File: src/rtl/pipelined_adder4.sv
// Two-stage registered adder: operand register, then sum register.
// Optional clamp to all-ones when the sum overflows.
module pipelined_adder4 #(
  parameter int WIDTH    = 4,
  parameter bit SATURATE = 1'b0
) (
  input  logic             CLK,
  input  logic             RSTN,
  input  logic [WIDTH-1:0] DA,
  input  logic [WIDTH-1:0] DB,
  output logic [WIDTH-1:0] Q
);

  logic [WIDTH-1:0] r_da;
  logic [WIDTH-1:0] r_db;
  logic [WIDTH-1:0] r_q;
  logic [WIDTH:0]   w_sum;
  logic [WIDTH-1:0] w_f;

  // Extra bit holds the carry; it only matters for the clamp.
  assign w_sum = {1'b0, r_da} + {1'b0, r_db};

  always_comb begin
    w_f = w_sum[WIDTH-1:0];
    if (SATURATE && w_sum[WIDTH])
      w_f = '1;
  end

  always_ff @(posedge CLK or negedge RSTN) begin
    if (!RSTN) begin
      r_da <= '0;
      r_db <= '0;
      r_q  <= '0;
    end else begin
      r_da <= DA;
      r_db <= DB;
      r_q  <= w_f;
    end
  end

  assign Q = r_q;

endmodule

File: config.mk
export PLATFORM = asap7
export DESIGN_NAME = pipelined_adder4
export DESIGN_NICKNAME = d
export VERILOG_FILES = /design/src/rtl/pipelined_adder4.sv
export SDC_FILE = /design/constraint.sdc
export NUM_CORES = 1
export LEC_CHECK = 0
export ABC_AREA = 1
export BUFFER_PORTS_ARGS = -buffer_cell BUFx4_ASAP7_75t_R
export CAP_MARGIN = 10
export CORE_MARGIN = 1
export CORE_UTILIZATION = 30
export CORNER = TC
export CTS_BUF_LIST = BUFx16f_ASAP7_75t_R
export DETAILED_ROUTE_END_ITERATION = 10
export SYNTH_ARGS = -nofsm -noshare
export SYNTH_HDL_FRONTEND = slang
export SYNTH_SLANG_ARGS = --single-unit
export TNS_END_PERCENT = 20
File: constraint.sdc
# times in ps, capacitances in fF
create_clock -name CLK -period 220 [get_ports CLK]
set_input_delay 44 -clock CLK [delete_from_list [all_inputs] [get_ports CLK]]
set_output_delay 44 -clock CLK [all_outputs]
set_load 3 [all_outputs]
==> metrics, run 1 <==
CTS resizes=0; fin area=10.4 um2; # Max-Cap Violations=0; critical path peak fanout=2; class of the most critical setup path=register to register; DRC viols=0; Reg power frac=0.292; Mapped Area=6.62 um2; Die Ht=6.70 um; clock latency on the worst-skew pair=35 ps; vias in the first global route=369; Netlist cell types=13; HP Class=primary input to async pin; remaining antenna violation count after routing=0; Switching Share=0.213; Synth Warn #=1; maximum root-to-sink buffer count=2; syn_area_per_cell=0.207 um2; M2 Wirelength=21 um; # rows=17; ranking of synthesized cells by area=DFFASRHQNx1, XOR2x2, NAND2x1, INVx1, FAx1; Static Leak=6.61 nW; Syn-to-layout area delta=57.7%; first-pass GRT wire length=147 um; M4 wire length=10 um; Port Buffers=13; CTS buffer count=3; register area=4.55 um2; post-synth top area share=0.687; setup violators final=0; CP required=233 ps; NetSw=0.0454 mW; Hold Buf Count CTS=0; H-tree levels=1; dpl hpwl=69.8 um; M3 WL post-DR=47 um; DR vias=345; FF+latch count, synth=12; Int Power=0.168 mW; final wirelength=85 um; slew at the pin closest to its max-slew limit=58.9 ps; die area=44.8 um2; All-Layer GR Usage=0.0293; Seq/Total Area, Yosys=0.687; Design Power=0.213 mW; Worst Path Arrival=200 ps; status=finished clean; nets@finish=72; placed cell areas=9.42 um2; Initial Util=0.311; root buffer cell=BUFx16f; die width=6.70 um; CTS tree=done; DR pass1 iterations=1; multi-input combinational cell area=1.81 um2; Slew Limit Headroom=0.816; largest net degree at the start of global routing=13; clock skew=1.00 ps; gpl congestion=0.460; Slowest-stage cell, CP=DFFASRHQNx1; area of the core=21.3 um2; GRT overflow=0; fill count=116; DR vias/cell=3.67; Pwr Density=20500 nW/um2; Synth area leader=DFFASRHQNx1; post-layout util=0.490; critical path capture point type=register; postcts setup bufs=0; f_max=5350 MHz; fin crit period=187 ps; ANT cells=0; Hold Vio Cnt, Final=0; post-synthesis cell count=32; CTS sink cnt=12; register clock-pin slew on the reported worst setup and hold paths=9 ps; IO Count=14; 1st-iter DRT viols=0; Clock power frac=0.588; Peak VDD IR=9.17 mV; post-route insts no fill=94; post-DR wirelength/cell=0.904 um; slowest stage delay, CP=70 ps; RSZ-0062 raised after global routing=false; proportion of layout cells with a drive suffix above 1=0.367; Worst Setup Start Kind=register; TNS Setup=0 ps; Final Max Tran Viols=0; critical path cell sequence=NOR2x2 > INVx1 > FAx1 > XNOR2x1; Inst Count DP=90; period utilization=0.849; Comb power frac=0.120
-- area by class of cell --
class	count	area share
clock inverter	1	0.00559
tap	34	0.0950
clock buffer	3	0.0922
multi-input combinational	14	0.173
timing repair buffer	13	0.127
inverter	5	0.0209
tie	12	0.0503
sequential	12	0.436
-- through the flow --
stage	worst slack, ps	hold WS (ps)
after global placement	35.9	48.4
final	33.2	11.4
after CTS	32.4	11.5
after global routing	26.5	12.0
after detailed placement	31.0	48.7
after floorplan	38.1	22.8
-- worst paths after layout --
path                              startpoint                 to  slack (ps)  depth (start not counted)
max                        r_db[0]$_DFF_PN0_     Q[2]$_DFF_PN0_          33                          4
min                                     RSTN  r_da[3]$_DFF_PN0_          11                          1
max reg2reg                r_db[0]$_DFF_PN0_     Q[2]$_DFF_PN0_          33                          4
min reg2reg                r_db[3]$_DFF_PN0_     Q[3]$_DFF_PN0_          75                          2
max in group asynchronous               RSTN     Q[0]$_DFF_PN0_         196                          1
min in group CLK                       DB[2]  r_db[2]$_DFF_PN0_          19                          1
-- metal layers --
metal | part of all wire | vias up | global-route usage
M3 | 0.55 | 20 | 0.0598
M4 | 0.12 | 4 | 0.0194
M6 | 0 | 0 | 0
M7 | 0 | - | 0
M1 | - | 130 | -
M5 | 0.071 | 0 | 0.0269
M2 | 0.25 | 191 | 0.0399
-- kinds of logic after synthesis --
kind of cell / synth area share
adder cells (fa/ha/maj): 0.0308
buffers and inverters: 0.0330
other: 0.00661
AND/OR/NAND/NOR: 0.123
flip-flops: 0.687
AO/OA/AOI/OAI: 0.0176
XOR/XNOR: 0.101
-- cells in the mapped netlist (all sizes together) --
cell type / instances
DFFASRHQN: 12
XNOR2: 1
OR2: 1
FA: 1
NAND2: 4
TIEHI: 1
INV: 5
NOR2: 3
OAI21: 1
XOR2: 3
-- power by group through the flow --
| stage | sequential [mW] | combinational [mW] | clock (mW) |
|---|---|---|---|
| after floorplan | 0.0629 | 0.0140 | 0 |
| after CTS | 0.0624 | 0.0260 | 0.126 |
| after global routing | 0.0626 | 0.0270 | 0.129 |
| final | 0.0623 | 0.0256 | 0.126 |
| after detailed placement | 0.0631 | 0.0259 | 0 |
| after global placement | 0.0629 | 0.0255 | 0 |
-- placed cells by master (no fill, tap or decap), types with 2 or more instances in the layout --
cell,instances
BUFx16f,3
TIEHIx1,12
BUFx4,13
NAND2x1,3
DFFASRHQNx1,12
NOR2x1,2
INVx1,5
XOR2x2,2
-- state kept, by name (all words and copies together) (netlist names) --
| register | count |
|---|---|
| r_da | 4 |
| Q | 4 |
| r_db | 4 |
-- worst max-delay path, delay by kind of cell (launching register included) --
family | cells | cell delay [ps]
flip-flops | 1 | 70
adder cells (fa/ha/maj) | 1 | 32
AND/OR/NAND/NOR | 1 | 17
buffers and inverters | 1 | 14
XOR/XNOR | 1 | 32
Power figures use the tool's default switching activity.
==> inputs of run 2 (changes only) <==
Settings changed: ABC_AREA 1 to 0.
Clock period 220 ps to 170 ps, I/O delays scaled along.
==> run 2 against run 1 <==
The flow now finishes with violations (setup timing). Non-clock buffer count rose by 8. Hold slack worse by 9.9 ps. First-iteration DRC count up 2. Design area is 3.8% higher. Largest power group unchanged.
==> metrics, run 2 <==
Peak VDD IR=7.98 mV; HP Class=primary input to async pin; CTS buffer count=3; Seq/Total Area, Yosys=0.707; hold_ws=1.45 ps; Worst Setup Start Kind=register; final wirelength=82 um; post-synth top area share=0.707; clock latency on the worst-skew pair=35 ps; nets@finish=77; status=finished with violations; ranking of synthesized cells by area=DFFASRHQNx1, XNOR2x2, XOR2x2, FAx1, OA21x2; IO Count=14; critical path peak fanout=4; Port Buffers=13; Initial Util=0.324; Slowest-stage cell, CP=DFFASRHQNx1; Pwr Density=25500 nW/um2; dpl hpwl=66.9 um; post-synthesis adder-cell area fraction=0.0317; simple-gate area share of the yosys netlist=0.0408; Syn-to-layout area delta=68.5%; GRT overflow=0; Mapped Area=6.43 um2; CTS sink cnt=12; Hold Vio Cnt, Final=0; proportion of layout cells with a drive suffix above 1=0.516; Critical path origin=r_db[0]$_DFF_PN0_; critical path capture point type=register; class of the most critical setup path=register to register; Final Max Tran Viols=0; r2r startpoint=r_db[0]$_DFF_PN0_; die width=6.63 um; top cells by count, synth=DFFASRHQNx1, INVx1; RSZ-0062 raised after global routing=true; # Max-Cap Violations=0; post-synthesis cell count=29; fin crit period=173 ps; root buffer cell=BUFx16f; FF+latch count, synth=12; clock skew=1.22 ps; Worst Setup Slack, final=-3.44 ps; TNS Setup=-5.45 ps; fin area=10.8 um2; setup violators final=2; commonest non-fill, non-tap cell in the layout=BUFx4; slowest stage delay, CP=66 ps; Die Ht=6.63 um; CTS resizes=0; post-route insts no fill=96; Static Leak=7.37 nW; DRC viols=0; Worst Path Buf+Inv=0; Worst Path Arrival=189 ps; DR pass1 iterations=2; Netlist cell types=11; xor/xnor share of the synthesized area=0.127; # rows=16; Top FF cell, synth=DFFASRHQNx1; critical path cell sequence=OR3x1 > AO222x2 > XNOR2x1; All-Layer GR Usage=0.0298; CP top delay family=flip-flops; Synth area leader=DFFASRHQNx1; Compound-Gate Fraction of Synth Area=0.0590; post-DR wirelength/cell=0.854 um; 1st-iter DRT viols=2; most frequent cells in the layout=BUFx4, DFFASRHQNx1, TIEHIx1, BUFx3, INVx1; remaining antenna violation count after routing=0; FFs w/ async S/R, synth=1.00; largest family of logic cells by synthesized area=XOR/XNOR gates; CTS tree=done; syn_area_per_cell=0.222 um2; H-tree levels=1; die area=43.9 um2; placed cell areas=9.70 um2; post-layout util=0.546; Synth Warn #=1; vias in the first global route=381; f_max=5770 MHz; Slew Limit Headroom=0.876; most frequent cell after synthesis=DFFASRHQNx1; DR vias=361; Inst Count DP=91; largest net degree at the start of global routing=13; CP required=186 ps; failing checks=setup timing; ANT cells=0; period utilization=1.02; maximum root-to-sink buffer count=2; register clock-pin slew on the reported worst setup and hold paths=8 ps; first-pass GRT wire length=146 um; DR vias/cell=3.76; slew at the pin closest to its max-slew limit=39.6 ps; gpl congestion=0.470; area of the core=19.8 um2
==> run 2: final timing paths <==
kind | cells after the start | slack, ps | end
min in group CLK | 1 | 9 | r_db[1]$_DFF_PN0_
max in group asynchronous | 1 | 156 | r_da[1]$_DFF_PN0_
worst min-delay path | 1 | 1 | Q[1]$_DFF_PN0_
worst min register to register | 2 | 75 | Q[3]$_DFF_PN0_
worst max-delay path | 3 | -3 | Q[3]$_DFF_PN0_
worst max register to register | 3 | -3 | Q[3]$_DFF_PN0_
==> run 2: logic make-up after synthesis <==
logic type,count (synthesis)
adders and majority gates,1
AOI/OAI and AO/OA,3
DFF,12
other,1
xor gates and xnor gates,5
and+or+nand+nor,3
buffers and inverters,4
==> run 2: timing repair <==
item                                    4_1_cts  5_1_grt
endpoints found under the setup margin        2        2
hold buffers                                  0        0
hold endpoints to repair                      0        0
setup buffers                                 1        1
pin swaps                                     3        1
==> run 2: where the power goes <==
part | total, mW | switching [mW] | internal [mW]
logic | 0.0387 | 0.0152 | 0.0235
clock network | 0.157 | 0.0354 | 0.122
registers | 0.0802 | 0.00343 | 0.0767
total | 0.276 | 0.0541 | 0.222
==> run 2: per-layer routing <==
layer / vias to the layer above / track usage / wire, um
M1: 144 / - / -
M2: 189 / 0.0332 / 20
M3: 17 / 0.0591 / 42
M4: 11 / 0.0314 / 12
M5: 0 / 0.0261 / 6
M6: 0 / 0 / 0
M7: - / 0 / 0
==> run 2: final cells by class <==
type	count	area [um2]
Tie cell	12	0.525
Clock buffer	3	0.962
Sequential cell	12	4.55
Inverter	4	0.175
Fill cell	113	9.00
Tap cell	32	0.933
Multi-Input combinational cell	12	1.66
Timing Repair Buffer	21	2.03
==> run 2: metrics by stage <==
step	total power, mW	worst slack, ps
floorplan	0.100	-8.14
global placement	0.119	-3.20
detailed placement	0.119	-4.55
CTS	0.277	-2.88
global route	0.283	-7.73
finish	0.276	-3.44
